This run uses the ASAP7 PDK with modified .lib files. The gates' delay, capacitance and power values were changed, so the results differ from those of the original ASAP7. The other PDK files (.lef, .gds, wire RC) are unchanged.

<file path="config.mk">
export PLATFORM = asap7
export DESIGN_NAME = hazard_unit_mc
export DESIGN_NICKNAME = d
export VERILOG_FILES = /design/src/rtl/hazard_unit_mc.sv
export SDC_FILE = /design/constraint.sdc
export NUM_CORES = 1
export LEC_CHECK = 0
export BUFFER_PORTS_ARGS = -buffer_cell BUFx2_ASAP7_75t_R
export CORE_AREA = 1 1 7.1 7.3
export CORNER = WC
export DETAILED_ROUTE_END_ITERATION = 10
export DIE_AREA = 0 0 8.1 8.3
export PLACE_DENSITY = 0.65
export REMOVE_ABC_BUFFERS = 1
export SLEW_MARGIN = 40
export SYNTH_ARGS = -nofsm -noshare
export SYNTH_HDL_FRONTEND = slang
export SYNTH_SLANG_ARGS = --single-unit
export WC_NLDM_LIB_FILES = /design/modified/asap7sc7p5t_AO_RVT_SS_nldm_211120.lib /design/modified/asap7sc7p5t_INVBUF_RVT_SS_nldm_220122.lib /design/modified/asap7sc7p5t_OA_RVT_SS_nldm_211120.lib /design/modified/asap7sc7p5t_SIMPLE_RVT_SS_nldm_211120.lib /design/modified/asap7sc7p5t_SEQ_RVT_SS_nldm_220123.lib
</file>
<file path="constraint.sdc">
# times in ps, capacitances in fF
create_clock -name clk -period 420 [get_ports clk]
set_input_delay 63 -clock clk [delete_from_list [all_inputs] [get_ports clk]]
set_output_delay 63 -clock clk [all_outputs]
set_load 2 [all_outputs]
</file>
<file path="src/rtl/hazard_unit_mc.sv">
// Hazard/forwarding control for the 5-stage pipeline with a multi-cycle EX (MUL/DIV) hold.
// Optional performance counters are compiled in with `define HAZARD_PERF_CNT_EN.
module hazard_unit_mc #(
  parameter int unsigned RADDR_W    = 5,
  parameter int unsigned MC_LATENCY = 4,
  parameter int unsigned CNT_W      = 32
) (
  input  logic               clk,
  input  logic               rst,
  input  logic [RADDR_W-1:0] Rs1D,
  input  logic [RADDR_W-1:0] Rs2D,
  input  logic [RADDR_W-1:0] Rs1E,
  input  logic [RADDR_W-1:0] Rs2E,
  input  logic [RADDR_W-1:0] RdE,
  input  logic [RADDR_W-1:0] RdM,
  input  logic [RADDR_W-1:0] RdW,
  input  logic               RegWriteM,
  input  logic               RegWriteW,
  input  logic               LuiM,
  input  logic [1:0]         ResultSrcE,
  input  logic [1:0]         PCSrcE,
  input  logic               MultiCycleE,
  output logic               StallF,
  output logic               StallD,
  output logic               StallE,
  output logic               FlushD,
  output logic               FlushE,
  output logic               FlushM,
  output logic [1:0]         ForwardAE,
  output logic [1:0]         ForwardBE,
  output logic               BusyE
`ifdef HAZARD_PERF_CNT_EN
  ,
  output logic [CNT_W-1:0]   StallCnt,
  output logic [CNT_W-1:0]   FlushCnt
`endif
);

  localparam int unsigned CntW = $clog2(MC_LATENCY);

  if (MC_LATENCY < 2 || MC_LATENCY > 64 || CNT_W < 1) begin : g_param_check
    $error("hazard_unit_mc: MC_LATENCY must be 2..64 and CNT_W at least 1");
  end

  typedef enum logic {StIdle, StWait} state_e;

  state_e            r_state, w_state_d;
  logic [CntW-1:0]   r_cnt, w_cnt_d;
  logic              w_mcstall;
  logic              w_lwstall;
  logic              w_branch;

  // M has priority over W; x0 is never a forwarding source.
  always_comb begin
    ForwardAE = 2'b00;
    if (RegWriteM && (RdM == Rs1E) && (RdM != '0)) begin
      ForwardAE = LuiM ? 2'b11 : 2'b10;
    end else if (RegWriteW && (RdW == Rs1E) && (RdW != '0)) begin
      ForwardAE = 2'b01;
    end
  end

  always_comb begin
    ForwardBE = 2'b00;
    if (RegWriteM && (RdM == Rs2E) && (RdM != '0)) begin
      ForwardBE = LuiM ? 2'b11 : 2'b10;
    end else if (RegWriteW && (RdW == Rs2E) && (RdW != '0)) begin
      ForwardBE = 2'b01;
    end
  end

  assign w_lwstall = (ResultSrcE == 2'b01) && (RdE != '0) && ((RdE == Rs1D) || (RdE == Rs2D));
  assign w_branch  = (PCSrcE != 2'b00);

  always_comb begin
    w_state_d = r_state;
    w_cnt_d   = r_cnt;
    w_mcstall = 1'b0;
    unique case (r_state)
      StIdle: begin
        if (MultiCycleE) begin
          w_mcstall = 1'b1;
          w_cnt_d   = CntW'(MC_LATENCY - 2);
          w_state_d = StWait;
        end
      end
      StWait: begin
        if (r_cnt != '0) begin
          w_mcstall = 1'b1;
          w_cnt_d   = r_cnt - 1'b1;
        end else begin
          w_state_d = StIdle;
        end
      end
      default: w_state_d = StIdle;
    endcase
  end

  always_ff @(posedge clk or posedge rst) begin
    if (rst) begin
      r_state <= StIdle;
      r_cnt   <= '0;
    end else begin
      r_state <= w_state_d;
      r_cnt   <= w_cnt_d;
    end
  end

  // A taken branch cancels the load-use stall; the multi-cycle hold suppresses the load-use bubble.
  always_comb begin
    StallF = w_mcstall || (w_lwstall && !w_branch);
    StallD = StallF;
    StallE = w_mcstall;
    FlushM = w_mcstall;
    FlushD = w_branch;
    FlushE = w_branch || (w_lwstall && !w_mcstall);
    BusyE  = (r_state == StWait);
  end

`ifdef HAZARD_PERF_CNT_EN
  logic [CNT_W-1:0] r_stall_cnt, r_flush_cnt;

  always_ff @(posedge clk or posedge rst) begin
    if (rst) begin
      r_stall_cnt <= '0;
      r_flush_cnt <= '0;
    end else begin
      if (StallF && (r_stall_cnt != '1)) r_stall_cnt <= r_stall_cnt + 1'b1;
      if (w_branch && (r_flush_cnt != '1)) r_flush_cnt <= r_flush_cnt + 1'b1;
    end
  end

  assign StallCnt = r_stall_cnt;
  assign FlushCnt = r_flush_cnt;
`endif

endmodule

</file>
<file path="asap7_excerpts/config.mk">
# From asap7/config.mk (excerpt)
# A value set with ?= is a default, which the design's own settings replace.
export DONT_USE_CELLS          = *x1p*_ASAP7* *xp*_ASAP7*
export DONT_USE_CELLS          += SDF* ICG*
export IO_PLACER_H             ?= M4
export IO_PLACER_V             ?= M5
export MIN_ROUTING_LAYER       ?= M2
export MIN_CLK_ROUTING_LAYER   ?= M4
export MAX_ROUTING_LAYER       ?= M7
</file>
<file path="asap7_excerpts/tech.lef">
# From asap7/lef/asap7_tech_1x_201209.lef (excerpt)
LAYER M1
  TYPE ROUTING ;
  DIRECTION VERTICAL ;
  PITCH 0.036 ;
  WIDTH 0.018 ;
END M1
LAYER M2
  TYPE ROUTING ;
  DIRECTION HORIZONTAL ;
  WIDTH 0.018 ;
  PITCH 0.045 0.036 ;
END M2
LAYER M3
  TYPE ROUTING ;
  DIRECTION VERTICAL ;
  PITCH 0.036 ;
  WIDTH 0.018 ;
END M3
LAYER M4
  TYPE ROUTING ;
  DIRECTION HORIZONTAL ;
  PITCH 0.048 ;
  WIDTH 0.024 ;
END M4
LAYER M5
  TYPE ROUTING ;
  DIRECTION VERTICAL ;
  PITCH 0.048 ;
  WIDTH 0.024 ;
END M5
LAYER M6
  TYPE ROUTING ;
  DIRECTION HORIZONTAL ;
  PITCH 0.064 ;
  WIDTH 0.032 ;
END M6
LAYER M7
  TYPE ROUTING ;
  DIRECTION VERTICAL ;
  PITCH 0.064 ;
  WIDTH 0.032 ;
  TYPE ROUTING ;
  DIRECTION VERTICAL ;
END M7
# From asap7/lef/asap7sc7p5t_28_R_1x_220121a.lef (excerpt)
SITE asap7sc7p5t
  CLASS CORE ;
  SIZE 0.054 BY 0.270 ;
END asap7sc7p5t
</file>
<file path="asap7_excerpts/setRC.tcl">
# From asap7/setRC.tcl (excerpt)
# Resistance in kohm and capacitance in fF, per um of wire. Final timing uses extracted values instead.
set_layer_rc -layer M2 -resistance 4.62311E-02 -capacitance 1.84542E-01
set_layer_rc -layer M3 -resistance 3.63251E-02 -capacitance 1.53955E-01
set_layer_rc -layer M4 -resistance 2.03083E-02 -capacitance 1.89434E-01
set_layer_rc -layer M5 -resistance 1.93005E-02 -capacitance 1.71593E-01
set_layer_rc -layer M6 -resistance 1.18619E-02 -capacitance 1.76146E-01
set_layer_rc -layer M7 -resistance 1.25311E-02 -capacitance 1.47030E-01
set_wire_rc -signal -resistance 3.23151E-02 -capacitance 1.73323E-01
set_wire_rc -clock -resistance 5.13971E-02 -capacitance 1.44549E-01
</file>
<file path="asap7_excerpts/modified/cells.lib">
/* Modified .lib (not the original ASAP7 values) */
/* Excerpt of the modified library that the flow read. It holds, for a selection of cell families,
   the type with the most instances after synthesis of run 1. Some cells of the worst setup path
   after layout of run 1 are included. Some of that path's arcs have their delay table, with only
   the index points near the path's slews and loads. Of an arc's conditions, only those that set its
   delay on the path are kept. The other tables are samples, cut to their first index points. Units
   and nominal conditions, the same in each file, are given once. Everything else is left out. */
/* /design/modified/asap7sc7p5t_AO_RVT_SS_nldm_211120.lib (modified) */
library (asap7sc7p5t_AO_RVT_SS_nldm_211120) {
  delay_model : table_lookup;
  capacitive_load_unit (1,ff);
  leakage_power_unit : "1pW";
  time_unit : "1ps";
  voltage_unit : "1V";
  nom_voltage : 0.63;
  lu_table_template (delay_template_7x7_x1) {
    variable_1 : input_net_transition;
    variable_2 : total_output_net_capacitance;
  }
  cell (AO21x1_ASAP7_75t_R) {
    area : 0.08748;
    leakage_power () {
      value : 1228.59;
    }
    pin (Y) {
      direction : output;
      function : "(A1 * A2) + (B)";
    }
    pin (A1) {
      direction : input;
      capacitance : 0.514506;
      rise_capacitance : 0.514506;
      fall_capacitance : 0.50706;
    }
    pin (A2) {
      direction : input;
      capacitance : 0.528252;
      rise_capacitance : 0.528014;
      fall_capacitance : 0.528252;
    }
    pin (B) {
      direction : input;
      capacitance : 0.529141;
      rise_capacitance : 0.525341;
      fall_capacitance : 0.529141;
    }
  }
  cell (AO21x2_ASAP7_75t_R) {
    area : 0.10206;
    pin (Y) {
      direction : output;
      function : "(A1 * A2) + (B)";
      timing () {
        related_pin : "A1";
        timing_sense : positive_unate;
        timing_type : combinational;
        cell_rise (delay_template_7x7_x1) {
          index_1 ("10, 20, 40, 80");
          index_2 ("1.44, 2.88, 5.76");
          values ( \
            "42.8394, 50.8899, 65.001", \
            "46.39, 54.4064, 68.5114", \
            "53.1674, 61.1814, 75.2676", \
            "64.0095, 72.2518, 86.5166" \
          );
        }
      }
    }
    pin (A1) {
      direction : input;
      capacitance : 0.514953;
      rise_capacitance : 0.514953;
      fall_capacitance : 0.508024;
    }
    pin (A2) {
      direction : input;
      capacitance : 0.529686;
      rise_capacitance : 0.529686;
      fall_capacitance : 0.529582;
    }
    pin (B) {
      direction : input;
      capacitance : 0.530288;
      rise_capacitance : 0.526534;
      fall_capacitance : 0.530288;
    }
  }
}
/* /design/modified/asap7sc7p5t_INVBUF_RVT_SS_nldm_220122.lib (modified) */
library (asap7sc7p5t_INVBUF_RVT_SS_nldm_211120) {
  lu_table_template (delay_template_7x7_x1) {
    variable_1 : input_net_transition;
    variable_2 : total_output_net_capacitance;
  }
  cell (BUFx12f_ASAP7_75t_R) {
    area : 0.26244;
    pin (Y) {
      direction : output;
      function : "A";
      timing () {
        related_pin : "A";
        timing_sense : positive_unate;
        timing_type : combinational;
        cell_fall (delay_template_7x7_x1) {
          index_1 ("5, 10, 20");
          index_2 ("5.76, 11.52");
          values ( \
            "29.1409, 33.4351", \
            "31.3633, 35.6319", \
            "35.7429, 40.0243" \
          );
        }
      }
    }
    pin (A) {
      direction : input;
      capacitance : 1.93645;
      rise_capacitance : 1.93645;
      fall_capacitance : 1.93559;
    }
  }
  cell (BUFx2_ASAP7_75t_R) {
    area : 0.0729;
    leakage_power () {
      value : 2206.5;
    }
    pin (Y) {
      direction : output;
      function : "A";
    }
    pin (A) {
      direction : input;
      capacitance : 0.450785;
      rise_capacitance : 0.450785;
      fall_capacitance : 0.450674;
    }
  }
  cell (INVx1_ASAP7_75t_R) {
    area : 0.04374;
    leakage_power () {
      value : 551.583;
    }
    pin (Y) {
      direction : output;
      function : "!A";
      timing () {
        related_pin : "A";
        timing_sense : negative_unate;
        timing_type : combinational;
        cell_rise (delay_template_7x7_x1) {
          index_1 ("5, 10");
          index_2 ("0.72, 1.44");
          values ( \
            "11.8239, 17.4017", \
            "13.9295, 19.5459" \
          );
        }
      }
    }
    pin (A) {
      direction : input;
      capacitance : 0.688732;
      rise_capacitance : 0.688732;
      fall_capacitance : 0.687953;
    }
  }
}
/* /design/modified/asap7sc7p5t_OA_RVT_SS_nldm_211120.lib (modified) */
library (asap7sc7p5t_OA_RVT_SS_nldm_211120) {
  lu_table_template (delay_template_7x7_x1) {
    variable_1 : input_net_transition;
    variable_2 : total_output_net_capacitance;
  }
  cell (OA21x2_ASAP7_75t_R) {
    area : 0.10206;
    leakage_power () {
      value : 1796.89;
    }
    pin (Y) {
      direction : output;
      function : "(A1 * B) + (A2 * B)";
      timing () {
        related_pin : "A1";
        timing_sense : positive_unate;
        timing_type : combinational;
        cell_rise (delay_template_7x7_x1) {
          index_1 ("5, 10");
          index_2 ("1.44, 2.88, 5.76");
          values ( \
            "28.3855, 33.8395, 43.359", \
            "29.8247, 35.2863, 44.8089" \
          );
        }
      }
    }
    pin (A1) {
      direction : input;
      capacitance : 0.461705;
      rise_capacitance : 0.457498;
      fall_capacitance : 0.461705;
    }
    pin (A2) {
      direction : input;
      capacitance : 0.488632;
      rise_capacitance : 0.488632;
      fall_capacitance : 0.48793;
    }
    pin (B) {
      direction : input;
      capacitance : 0.478447;
      rise_capacitance : 0.478447;
      fall_capacitance : 0.472992;
    }
  }
}
/* /design/modified/asap7sc7p5t_SIMPLE_RVT_SS_nldm_211120.lib (modified) */
library (asap7sc7p5t_SIMPLE_RVT_SS_nldm_211120) {
  lu_table_template (delay_template_7x7_x1) {
    variable_1 : input_net_transition;
    variable_2 : total_output_net_capacitance;
  }
  power_lut_template (power_template_7x7_x1) {
    variable_1 : input_transition_time;
    variable_2 : total_output_net_capacitance;
  }
  cell (AND3x1_ASAP7_75t_R) {
    area : 0.08748;
    leakage_power () {
      value : 1507.8;
    }
    pin (Y) {
      direction : output;
      function : "(A * B * C)";
      timing () {
        related_pin : "A";
        timing_sense : positive_unate;
        timing_type : combinational;
        cell_rise (delay_template_7x7_x1) {
          index_1 ("5, 10");
          index_2 ("0.72, 1.44");
          values ( \
            "27.8322, 32.8953", \
            "28.8828, 33.916" \
          );
        }
      }
      internal_power () {
        related_pin : "C";
        rise_power (power_template_7x7_x1) {
          index_1 ("5, 10, 20");
          index_2 ("0.72, 1.44");
          values ( \
            "0.103387, 0.107229", \
            "0.10092, 0.104676", \
            "0.0974826, 0.101001" \
          );
        }
      }
    }
    pin (A) {
      direction : input;
      capacitance : 0.570615;
      rise_capacitance : 0.568928;
      fall_capacitance : 0.570615;
    }
    pin (B) {
      direction : input;
      capacitance : 0.531578;
      rise_capacitance : 0.531578;
      fall_capacitance : 0.522063;
    }
    pin (C) {
      direction : input;
      capacitance : 0.530757;
      rise_capacitance : 0.530757;
      fall_capacitance : 0.519403;
    }
  }
  cell (NAND2x1_ASAP7_75t_R) {
    area : 0.08748;
    leakage_power () {
      value : 1346.27;
    }
    pin (Y) {
      direction : output;
      function : "(!A) + (!B)";
      timing () {
        related_pin : "A";
        timing_sense : negative_unate;
        timing_type : combinational;
        cell_rise (delay_template_7x7_x1) {
          index_1 ("20, 40");
          index_2 ("0.72, 1.44, 2.88");
          values ( \
            "20.119, 24.8696, 34.1866", \
            "26.7768, 32.2175, 41.6962" \
          );
        }
      }
    }
    pin (A) {
      direction : input;
      capacitance : 0.82316;
      rise_capacitance : 0.82316;
      fall_capacitance : 0.794254;
    }
    pin (B) {
      direction : input;
      capacitance : 0.822755;
      rise_capacitance : 0.822673;
      fall_capacitance : 0.822755;
    }
  }
  cell (NOR2x1_ASAP7_75t_R) {
    area : 0.08748;
    leakage_power () {
      value : 1893.54;
    }
    pin (Y) {
      direction : output;
      function : "(!A * !B)";
      timing () {
        related_pin : "A";
        timing_sense : negative_unate;
        timing_type : combinational;
        cell_rise (delay_template_7x7_x1) {
          index_1 ("5, 10, 20");
          index_2 ("0.72, 1.44");
          values ( \
            "17.2914, 23.0576", \
            "19.3152, 25.1241", \
            "22.8187, 28.671" \
          );
        }
      }
    }
    pin (A) {
      direction : input;
      capacitance : 1.17526;
      rise_capacitance : 1.14136;
      fall_capacitance : 1.17526;
    }
    pin (B) {
      direction : input;
      capacitance : 1.19457;
      rise_capacitance : 1.19457;
      fall_capacitance : 1.19241;
    }
  }
  cell (OR5x1_ASAP7_75t_R) {
    area : 0.11664;
    leakage_power () {
      value : 1021.36;
    }
    pin (Y) {
      direction : output;
      function : "(A) + (B) + (C) + (D) + (E)";
      timing () {
        related_pin : "E";
        timing_sense : positive_unate;
        timing_type : combinational;
        cell_fall (delay_template_7x7_x1) {
          index_1 ("10, 20");
          index_2 ("0.72, 1.44");
          values ( \
            "98.3687, 108.087", \
            "100.987, 110.689" \
          );
        }
      }
    }
    pin (A) {
      direction : input;
      capacitance : 0.531364;
      rise_capacitance : 0.531364;
      fall_capacitance : 0.529074;
    }
    pin (B) {
      direction : input;
      capacitance : 0.478213;
      rise_capacitance : 0.471353;
      fall_capacitance : 0.478213;
    }
    pin (C) {
      direction : input;
      capacitance : 0.476513;
      rise_capacitance : 0.467584;
      fall_capacitance : 0.476513;
    }
    pin (D) {
      direction : input;
      capacitance : 0.477921;
      rise_capacitance : 0.467403;
      fall_capacitance : 0.477921;
    }
    pin (E) {
      direction : input;
      capacitance : 0.518837;
      rise_capacitance : 0.507231;
      fall_capacitance : 0.518837;
    }
  }
  cell (TIEHIx1_ASAP7_75t_R) {
    area : 0.04374;
    leakage_power () {
      value : 1.04952;
    }
    pin (H) {
      direction : output;
      function : "1";
    }
  }
  cell (XNOR2x2_ASAP7_75t_R) {
    area : 0.16038;
    leakage_power () {
      value : 3640.76;
    }
    pin (Y) {
      direction : output;
      function : "(A * B) + (!A * !B)";
      internal_power () {
        related_pin : "B";
        when : "!A";
        rise_power (power_template_7x7_x1) {
          index_1 ("5, 10");
          index_2 ("1.44, 2.88");
          values ( \
            "0.440269, 0.44655", \
            "0.43624, 0.442389" \
          );
        }
      }
    }
    pin (A) {
      direction : input;
      capacitance : 1.05556;
      rise_capacitance : 1.05461;
      fall_capacitance : 1.05556;
    }
    pin (B) {
      direction : input;
      capacitance : 1.00479;
      rise_capacitance : 1.00479;
      fall_capacitance : 0.905168;
    }
  }
  cell (XOR2x2_ASAP7_75t_R) {
    area : 0.16038;
    pin (Y) {
      direction : output;
      function : "(A * !B) + (!A * B)";
      timing () {
        related_pin : "A";
        timing_sense : positive_unate;
        timing_type : combinational;
        when : "!B";
        cell_fall (delay_template_7x7_x1) {
          index_1 ("10, 20");
          index_2 ("1.44, 2.88");
          values ( \
            "53.043, 60.2298", \
            "56.7027, 63.888" \
          );
        }
      }
    }
    pin (A) {
      direction : input;
      capacitance : 0.991288;
      rise_capacitance : 0.916703;
      fall_capacitance : 0.991288;
    }
    pin (B) {
      direction : input;
      capacitance : 1.05435;
      rise_capacitance : 1.05435;
      fall_capacitance : 1.04499;
    }
  }
}
/* /design/modified/asap7sc7p5t_SEQ_RVT_SS_nldm_220123.lib (modified) */
library (asap7sc7p5t_SEQ_RVT_SS_nldm_220123) {
  lu_table_template (delay_template_7x7) {
    variable_1 : input_net_transition;
    variable_2 : total_output_net_capacitance;
  }
  power_lut_template (passive_power_template_7x1) {
    variable_1 : input_transition_time;
  }
  cell (DFFASRHQNx1_ASAP7_75t_R) {
    area : 0.37908;
    leakage_power () {
      value : 3163.47;
    }
    pin (QN) {
      direction : output;
      function : "IQN";
      timing () {
        related_pin : "CLK";
        timing_sense : non_unate;
        timing_type : rising_edge;
        cell_rise (delay_template_7x7) {
          index_1 ("5, 10");
          index_2 ("0.72, 1.44, 2.88");
          values ( \
            "59.5748, 65.9981, 76.6493", \
            "61.0299, 67.4649, 78.113" \
          );
        }
      }
    }
    pin (CLK) {
      direction : input;
      capacitance : 0.460021;
      rise_capacitance : 0.460021;
      fall_capacitance : 0.4594;
      internal_power () {
        when : "(!D * !RESETN * !SETN * !QN)";
        rise_power (passive_power_template_7x1) {
          index_1 ("5, 10, 20");
          values ( \
            "0.248354, 0.246514, 0.243601" \
          );
        }
      }
    }
    pin (D) {
      direction : input;
      capacitance : 0.55948;
      rise_capacitance : 0.55948;
      fall_capacitance : 0.552995;
    }
    pin (RESETN) {
      direction : input;
      capacitance : 0.746267;
      rise_capacitance : 0.746267;
      fall_capacitance : 0.74313;
    }
    pin (SETN) {
      direction : input;
      capacitance : 1.08799;
      rise_capacitance : 1.08799;
      fall_capacitance : 1.08745;
    }
    ff (IQN,IQNN) {
      clear : "!SETN";
      clocked_on : "CLK";
      next_state : "!D";
      preset : "!RESETN";
    }
  }
}
</file>
(results with the modified .lib)
# Word-level counts from Yosys, hierarchy flattened
# Index checks and enable logic that the tools add are counted.
[op_classes]
add_sub_neg = 1
eq_ne = 9
n_mux = 11
bitwise = 1
n_reduce_logical = 23
[op_table]
columns = ["op", "count"]
rows = [
  ["$eq A5 B5 Y1", 6],
  ["$reduce_bool A5 Y1", 3],
  ["$logic_and A1 B1 Y1", 12],
  ["$mux W2", 4],
  ["$mux W1", 5],
  ["$pmux W2 S2", 1],
  ["$reduce_bool A2 Y1", 2],
  ["$logic_or A1 B1 Y1", 3],
  ["$eq A2 B1 Y1 const B", 1],
  ["$logic_not A1 Y1", 2],
  ["$ne A2 B1 Y1 const B", 1],
  ["$ne A2 B2 Y1 const B", 1],
  ["$pmux W1 S2", 1],
  ["$reduce_and A2 Y1", 1],
  ["$sub A2 B1 Y2 const B", 1],
  ["$not A1 Y1", 1],
]
[totals]
ff_bits = 3
out_inout_bits = 11

# Depth between registers and ports, before layout
# Gate-level depths: netlist of run 1.
[depth]
depth_word = 6
ltp_mapped = 6
ltp_nobuf = 4

# Least setup slack after synthesis of run 1
# No wires, ideal clock.
[synth_timing]
kind = "input port to output port"
startpoint = "in Rs2D[2]"
endpoint = "out StallF"
arrival_time_ps = 339.6
required_ps = 357.0
setup_slack_ps = 17.4
path_stages = 5
path_buffers = 1
path_cell_list = "XOR2x2 OR5x1 NAND2x1 AO21x2 BUFx2"
[synth_via]
elab_chain_cells = 5
[synth_rtl]
columns = ["item", "line", "source"]
rows = [
  ["start: declaration", "11", "input logic [RADDR_W-1:0] Rs2D,"],
  ["$eq A5 B5 Y1", "72", "assign w_lwstall = (ResultSrcE == 2'b01) && (RdE != '0) && ((RdE == Rs1D) || (RdE == Rs2D));"],
  ["$logic_or A1 B1 Y1", "72", ""],
  ["$logic_and A1 B1 Y1", "72", ""],
  ["$logic_and A1 B1 Y1", "111", "StallF = w_mcstall || (w_lwstall && !w_branch);"],
  ["$logic_or A1 B1 Y1", "111", ""],
  ["end: declaration", "23", "output logic StallF,"],
]
# Every way passes these cells.

# Worst setup path after layout of run 1
[layout_timing]
startpoint = "in RdE[2]"
endpoint = "out StallD"
[layout_via]
elab_chain_cells = 5
word_cells_on_any_way = 8
[layout_rtl]
columns = ["item", "line", "source"]
rows = [
  ["start: declaration", "14", "input logic [RADDR_W-1:0] RdE,"],
  ["$eq A5 B5 Y1 / $reduce_bool A5 Y1 (equally long branches)", "72", ""],
  ["$logic_or A1 B1 Y1 / $logic_and A1 B1 Y1 (equally long branches)", "72", ""],
  ["$logic_and A1 B1 Y1 (*)", "72", ""],
  ["$logic_and A1 B1 Y1 (*)", "111", ""],
  ["$logic_or A1 B1 Y1 (*)", "111", ""],
  ["end: declaration", "24", "output logic StallD,"],
]
# Every way passes the cells marked *; elsewhere a longest branch is shown, timed or not.

# Use of the excerpt's cells after synthesis of run 1
[synth_cell_usage]
columns = ["lib_cell", "count", "total_area_um2"]
rows = [
  ["XNOR2x2", 20, 3.208],
  ["XOR2x2", 10, 1.604],
  ["AND3x1", 7, 0.612],
  ["INVx1", 7, 0.306],
  ["AO21x1", 4, 0.350],
  ["DFFASRHQNx1", 3, 1.137],
  ["OR5x1", 3, 0.350],
  ["NAND2x1", 3, 0.262],
  ["BUFx2", 3, 0.219],
  ["AO21x2", 2, 0.204],
  ["OA21x2", 2, 0.204],
  ["NOR2x1", 2, 0.175],
  ["TIEHIx1", 1, 0.044],
  ["other types (8)", 12, 1.196],
  ["total", 79, 9.871],
]

# Cell delays on the worst setup path of the routed design of run 1
# With extracted wires. A load is pins plus wire; the timer also models wire resistance, so a delay can differ from the table's value at that load.
[layout_path_start]
kind = "input port to output port"
input_arrival_ps = 63.0
[layout_path_arcs]
columns = ["lib_cell", "arc", "edge_in_out", "wire_delay_in_ps", "in_slew_ps", "output_load_fF", "cell_delay_ps"]
rows = [
  ["BUFx12f", "A->Y", "fall->fall", 0.2, 0.6, 2.90, 25.0],
  ["XOR2x2", "A->Y", "fall->fall", 0.2, 12.4, 0.62, 49.8],
  ["OR5x1", "E->Y", "fall->fall", 0.1, 18.7, 0.82, 101.9],
  ["NAND2x1", "A->Y", "fall->rise", 0.0, 36.5, 1.23, 29.4],
  ["AO21x2", "A1->Y", "rise->rise", 0.1, 32.0, 2.13, 54.2],
  ["BUFx6f", "A->Y", "rise->rise", 0.1, 33.1, 2.16, 36.2],
]
[layout_capture]
arrival_time_ps = 360.5
required_ps = 357.0
setup_slack_ps = -3.5

(results with the modified .lib)
==> flow_metrics.env, run 1 <==
export IMPL_post_dp_cell_area_um2=15.27
export IMPL_top_usage_layer="M3"
export IMPL_ys_ff_latch=3
export IMPL_synth_most_common_cell="XNOR2x2"
export IMPL_grt_use_total_pct=4.821
export IMPL_grt_pass1_vias=960
export IMPL_ys_flop_type="DFFASRHQNx1"
export IMPL_num_rows=23
export IMPL_sw_frac_of_total_pct=31.75
export IMPL_dieArea_um2=67.23
export IMPL_setup_viol=2
export IMPL_io_buffers=55
export IMPL_power_density_mw_per_mm2=5335
export IMPL_initial_core_util_pct=26.28
export IMPL_fp_dieW_um=8.100
export IMPL_syn_area_per_cell_um2=0.1249
export IMPL_gr_total_overflow=0
export IMPL_grt_pass1_wl_um=409
export IMPL_layout_drive_gt1_share_pct=73.57
export IMPL_hold_violations=0
export IMPL_path_class="input port to output pin"
export IMPL_hold_class="input port to asynchronous set/reset pin"
export IMPL_grtUsagem4_pct=3.110
export IMPL_status="finished, violations left"
export IMPL_synth_commonest_cells="XNOR2x2 (20), XOR2x2 (10), AND3x1 (7), INVx1 (7), AO21x1 (4)"
export IMPL_gp_congestion=0.5107
export IMPL_grt_max_degree=5
export IMPL_ioPinCount=56
export IMPL_vias_per_cell=4.731
export IMPL_whs_ps=27.25
export IMPL_fin_cells=186
export IMPL_ant_nets=0
export IMPL_required_ps=357
export IMPL_worst_slew_pin_transition_ps=53.83
export IMPL_fin_skew_ps=2.305
export IMPL_ys_seq_area_share_pct=11.52
export IMPL_drt_iter0_markers=4
export IMPL_async_flop_share_pct=100.0
export IMPL_die_h_um=8.300
export IMPL_dp_cells=181
export IMPL_yosysTopAreaCell="XNOR2x2"
export IMPL_fmax_mhz=2361
export IMPL_power_mw=0.09069
export IMPL_nets=186
export IMPL_syn_cell_area_um2=9.871
export IMPL_cp_max_fo=3
export IMPL_comb_power_share_pct=69.5
export IMPL_critPathCaptureType="output pin"
export IMPL_fin_area_um2=17.00
export IMPL_wl_per_cell_um=1.328
export IMPL_path_clk_slew_ps=17
export IMPL_finalWorstPathRequiredPeriod_ps=423.5
export IMPL_synth_top_area_share_pct=32.50
export IMPL_drv_slew=0
export IMPL_cts_tree="done"
export IMPL_drc_errors=0
export IMPL_rsz0062_at_grt="true"
export IMPL_worst_slack_ps=-3.465
export IMPL_htree_levels=1
export IMPL_cts_sinks=3
export IMPL_p_sw_mw=0.02880
export IMPL_antenna_cells=0
export IMPL_setup_tns_ps=-6.847
export IMPL_slew_headroom_pct=83.18
export IMPL_p_leak_nw=219.5
export IMPL_pwr_share_clk_pct=13.7
export IMPL_use_m3_pct=9.381
export IMPL_synth_area_leaders="XNOR2x2 (32%), XOR2x2 (16%), DFFASRHQNx1 (12%), AND3x1 (6.2%), AO21x1 (3.5%)"
export IMPL_vias=880
export IMPL_post_dp_hpwl_um=234.1
export IMPL_routed_wl_um=247
export IMPL_violations="setup timing"
export IMPL_synth_cell_types=21
export IMPL_arrival_ps=360
export IMPL_drt_pre_antenna_iters=2
export IMPL_pwr_share_seq_pct=16.8
export IMPL_layout_worst_path_cycle_share_pct=100.8
export IMPL_ys_warn_count=1
export IMPL_m2_usage_pct=8.587
export IMPL_peakVddDrop_v=0.001715
export IMPL_core_area_um2=37.56
export IMPL_synthCells=79
export IMPL_clk_latency_ps=61
export IMPL_clockBufferDepth=2
export IMPL_startpoint_type="input port"
export IMPL_internal_power_mw=0.06168
export IMPL_cts_buffers=3
export IMPL_drv_cap=0
export IMPL_area_delta_synth_final_pct=72.22
export IMPL_cts_hold_buf=0
export IMPL_cts_root_buf="BUFx2"
export IMPL_fill_cells=193
-- power by group through the flow --
| stage | Clock [mW] | Sequential [mW] | Combinational (mW) |
|---|---|---|---|
| 2_1_floorplan | 0 | 0.0151 | 0.0340 |
| 3_3_place_gp | 0 | 0.0152 | 0.0532 |
| 3_5_place_dp | 0 | 0.0154 | 0.0533 |
| 4_1_cts | 0.0127 | 0.0152 | 0.0624 |
| 5_1_grt | 0.0132 | 0.0154 | 0.0656 |
| 6_report | 0.0124 | 0.0153 | 0.0630 |
-- routing by layer --
| metal | share of wire [%] | routed length (um) |
|---|---|---|
| M4 | 16 | 39 |
| M7 | 0 | 0 |
| M3 | 44 | 108 |
| M5 | 7.3 | 18 |
| M2 | 32 | 80 |
| M6 | 0 | 0 |
-- logic make-up (layout without fill, tap and decap cells) --
| family | after synthesis | in the layout | synth area share (%) |
|---|---|---|---|
| flops | 3 | 3 | 11.52 |
| simple gates | 25 | 25 | 24.52 |
| buf+inv | 11 | 70 | 5.908 |
| other cells | 1 | 3 | 0.4431 |
| xor+xnor | 30 | 30 | 48.74 |
| compound gates | 9 | 9 | 8.863 |
-- repair_timing --
action | CTS | global route
setup buffers | 1 | 0
setup endpoints to repair | 4 | 5
cloned | 0 | 0
pin swaps | 12 | 11
resized for setup | 27 | 16
-- per-stage QoR --
| stage | setup slack [ps] | util (%) |
|---|---|---|
| 5_1_grt | -12.85 | 45.26 |
| 2_1_floorplan | 55.61 | - |
| 3_5_place_dp | -22.09 | 40.64 |
| 6_report | -3.465 | 45.26 |
| 3_3_place_gp | -21.21 | 40.64 |
| 4_1_cts | -11.40 | 44.10 |
-- layout by cell type, fill, tap and decap left out, drive strengths merged --
| cell type | netlist | final |
|---|---|---|
| AND2 | 3 | 3 |
| AND5 | 2 | 2 |
| OR4 | 1 | 1 |
| NOR2 | 2 | 2 |
| BUF | 3 | 62 |
| OA211 | 1 | 1 |
| TIEHI | 1 | 3 |
| XOR2 | 10 | 10 |
| AND3 | 7 | 7 |
| INV | 8 | 8 |
| NAND2 | 3 | 3 |
| AO21 | 6 | 6 |
| OR5 | 4 | 4 |
| DFFASRHQN | 3 | 3 |
| XNOR2 | 20 | 20 |
| AND4 | 2 | 2 |
| OR2 | 1 | 1 |
| OA21 | 2 | 2 |
-- registers in the layout, indices dropped and copies added, names as in the netlist --
name	cells
r_cnt	2
BusyE	1
-- layout make-up --
type | instances | area, um^2 | share of cell area, %
multi-input combinational | 64 | 8.106 | 47.68
sequential | 3 | 1.137 | 6.690
clock buffer | 4 | 0.3208 | 1.887
timing repair buffer | 58 | 5.599 | 32.93
inverter | 8 | 0.3645 | 2.144
tie | 3 | 0.1312 | 0.7719
tap | 46 | 1.341 | 7.890
-- worst paths after layout --
kind	start	endpoint	slack (ps)	cells past startpoint
setup / recovery	RdE[2]	StallD	-3	6
hold / removal	rst	r_cnt[1]	27	2
setup reg to reg	BusyE	BusyE	169	4
hold reg to reg	BusyE	r_cnt[1]	100	1
max in group asynchronous	rst	r_cnt[0]	378	2
min in group clk	MultiCycleE	r_cnt[1]	84	3
-- worst max-delay path: stages --
cell     delay, ps
BUFx12f         25
XOR2x2          50
OR5x1          102
NAND2x1         29
AO21x2          54
BUFx6f          36
No activity file was read; power rests on OpenSTA's default activity.
==> inputs of run 2 (changes only) <==
--- a/config.mk
+++ b/config.mk
@@ -10,8 +10,9 @@
 export CORNER = WC
 export DETAILED_ROUTE_END_ITERATION = 10
 export DIE_AREA = 0 0 8.1 8.3
-export PLACE_DENSITY = 0.65
+export PLACE_DENSITY = 0.55
 export REMOVE_ABC_BUFFERS = 1
+export SKIP_CTS_REPAIR_TIMING = 1
 export SLEW_MARGIN = 40
 export SYNTH_ARGS = -nofsm -noshare
 export SYNTH_HDL_FRONTEND = slang
(results with the modified .lib)
==> flow_metrics.env, run 2 (synthesized netlist as in run 1, its figures left out) <==
export IMPL_cp_max_fo=2
export IMPL_fp_dieW_um=8.100
export IMPL_post_dp_cell_area_um2=15.18
export IMPL_layout_drive_gt1_share_pct=74.47
export IMPL_required_ps=357
export IMPL_cts_buffers=3
export IMPL_grt_pass1_vias=1036
export IMPL_clk_latency_ps=63
export IMPL_initial_core_util_pct=26.28
export IMPL_area_delta_synth_final_pct=64.10
export IMPL_startpoint_type="input port"
export IMPL_cts_sinks=3
export IMPL_max_stage_delay_ps=104
export IMPL_violations="setup timing"
export IMPL_finish_utilization_pct=43.13
export IMPL_post_dp_hpwl_um=241.1
export IMPL_largest_register_ffs=2
export IMPL_fmax_mhz=2316
export IMPL_r2r_cells=4
export IMPL_peakVddDrop_v=0.0008949
export IMPL_dieArea_um2=67.23
export IMPL_regMostFlops="r_cnt"
export IMPL_rsz0062_at_grt="true"
export IMPL_cts_tree="done"
export IMPL_p_sw_mw=0.03009
export IMPL_cpMaxStageDelayCell="OR5x1"
export IMPL_io_buffers=55
export IMPL_fin_area_um2=16.20
export IMPL_die_h_um=8.300
export IMPL_sw_frac_of_total_pct=32.09
export IMPL_drv_cap=0
export IMPL_ioPinCount=56
export IMPL_grt_max_degree=5
export IMPL_power_mw=0.09376
export IMPL_gp_congestion=0.4780
export IMPL_dp_slack_ps=-23.89
export IMPL_fill_cells=214
export IMPL_core_area_um2=37.56
export IMPL_critPathCaptureType="output pin"
export IMPL_antenna_cells=0
export IMPL_path_class="input port to output pin"
export IMPL_power_density_mw_per_mm2=5788
export IMPL_hold_violations=0
export IMPL_grt_use_total_pct=4.713
export IMPL_setup_tns_ps=-28.70
export IMPL_internal_power_mw=0.06347
export IMPL_path_clk_slew_ps=18
export IMPL_pwr_share_clk_pct=13.6
export IMPL_routed_wl_um=257
export IMPL_finalWorstPathRequiredPeriod_ps=431.8
export IMPL_slew_headroom_pct=82.59
export IMPL_fin_skew_ps=2.602
export IMPL_final_cell_mix="BUFx2 (45), XNOR2x2 (20), BUFx3 (12), XOR2x2 (10), INVx1 (7)"
export IMPL_final_common_cell="BUFx2"
export IMPL_hold_class="input port to asynchronous set/reset pin"
export IMPL_arrival_ps=369
export IMPL_drt_pre_antenna_iters=2
export IMPL_drv_slew=0
export IMPL_setup_viol=3
export IMPL_nets=187
export IMPL_comb_power_share_pct=70.0
export IMPL_layout_worst_path_cycle_share_pct=102.8
export IMPL_cts_root_buf="BUFx2"
export IMPL_worstPathCellList="BUFx2 > XOR2x2 > OR5x1 > NAND2x1 > AO21x2 > BUFx6f"
export IMPL_htree_levels=1
export IMPL_wl_per_cell_um=1.374
export IMPL_drc_errors=0
export IMPL_status="finished, violations left"
export IMPL_p_leak_nw=195.0
export IMPL_ant_nets=0
export IMPL_worst_slack_ps=-11.78
export IMPL_vias=920
export IMPL_clockBufferDepth=2
export IMPL_num_rows=23
export IMPL_worst_slew_pin_transition_ps=55.72
export IMPL_pwr_share_seq_pct=16.5
export IMPL_drt_iter0_markers=4
export IMPL_vias_per_cell=4.920
export IMPL_grt_pass1_wl_um=401
export IMPL_fin_cells=187
export IMPL_gr_total_overflow=0
export IMPL_dp_cells=180
export IMPL_whs_ps=25.18
run 2: cell types whose count changed in the layout (fill, tap and decap cells not counted), sizes merged:
cell  delta
BUF      +1
run 2: final timing paths:
kind                                  start       end  slack, ps
max in group asynchronous               rst  r_cnt[0]        380
worst min register to register        BusyE  r_cnt[1]        102
worst max-delay path                Rs2D[0]    StallD        -12
min in group clk                MultiCycleE  r_cnt[1]         82
worst max register to register        BusyE     BusyE        160
worst min-delay path                    rst  r_cnt[1]         25
run 2: power groups by stage:
stage | sequential [mW] | combinational, mW | clock (mW)
2_1_floorplan | 0.0151 | 0.0340 | 0
3_3_place_gp | 0.0156 | 0.0530 | 0
3_5_place_dp | 0.0156 | 0.0534 | 0
4_1_cts | 0.0155 | 0.0536 | 0.0128
5_1_grt | 0.0158 | 0.0680 | 0.0135
6_report | 0.0155 | 0.0656 | 0.0127
run 2: worst max-delay path, delay by kind of cell:
kind / cells / cell delay, ps
AND/OR/NAND/NOR: 2 / 130
buffers and inverters: 2 / 67
AO/OA/AOI/OAI: 1 / 56
XOR/XNOR: 1 / 51
run 2: layer usage:
metal	global-route usage [%]	vias up	routed length (um)
M1	-	386	-
M2	7.283	429	73
M3	9.188	65	121
M4	2.744	40	27
M5	4.336	0	35
M6	0	0	0
M7	0	-	0
run 2: area by class of cell:
cell class,instances,area [um^2],share of cell area (%)
Timing Repair Buffer,59,4.782,29.52
Inverter,8,0.3645,2.250
Clock buffer,4,0.3208,1.980
Sequential cell,3,1.137,7.021
Tie cell,3,0.1312,0.8101
Multi-Input combinational cell,64,8.121,50.13
Tap cell,46,1.341,8.281
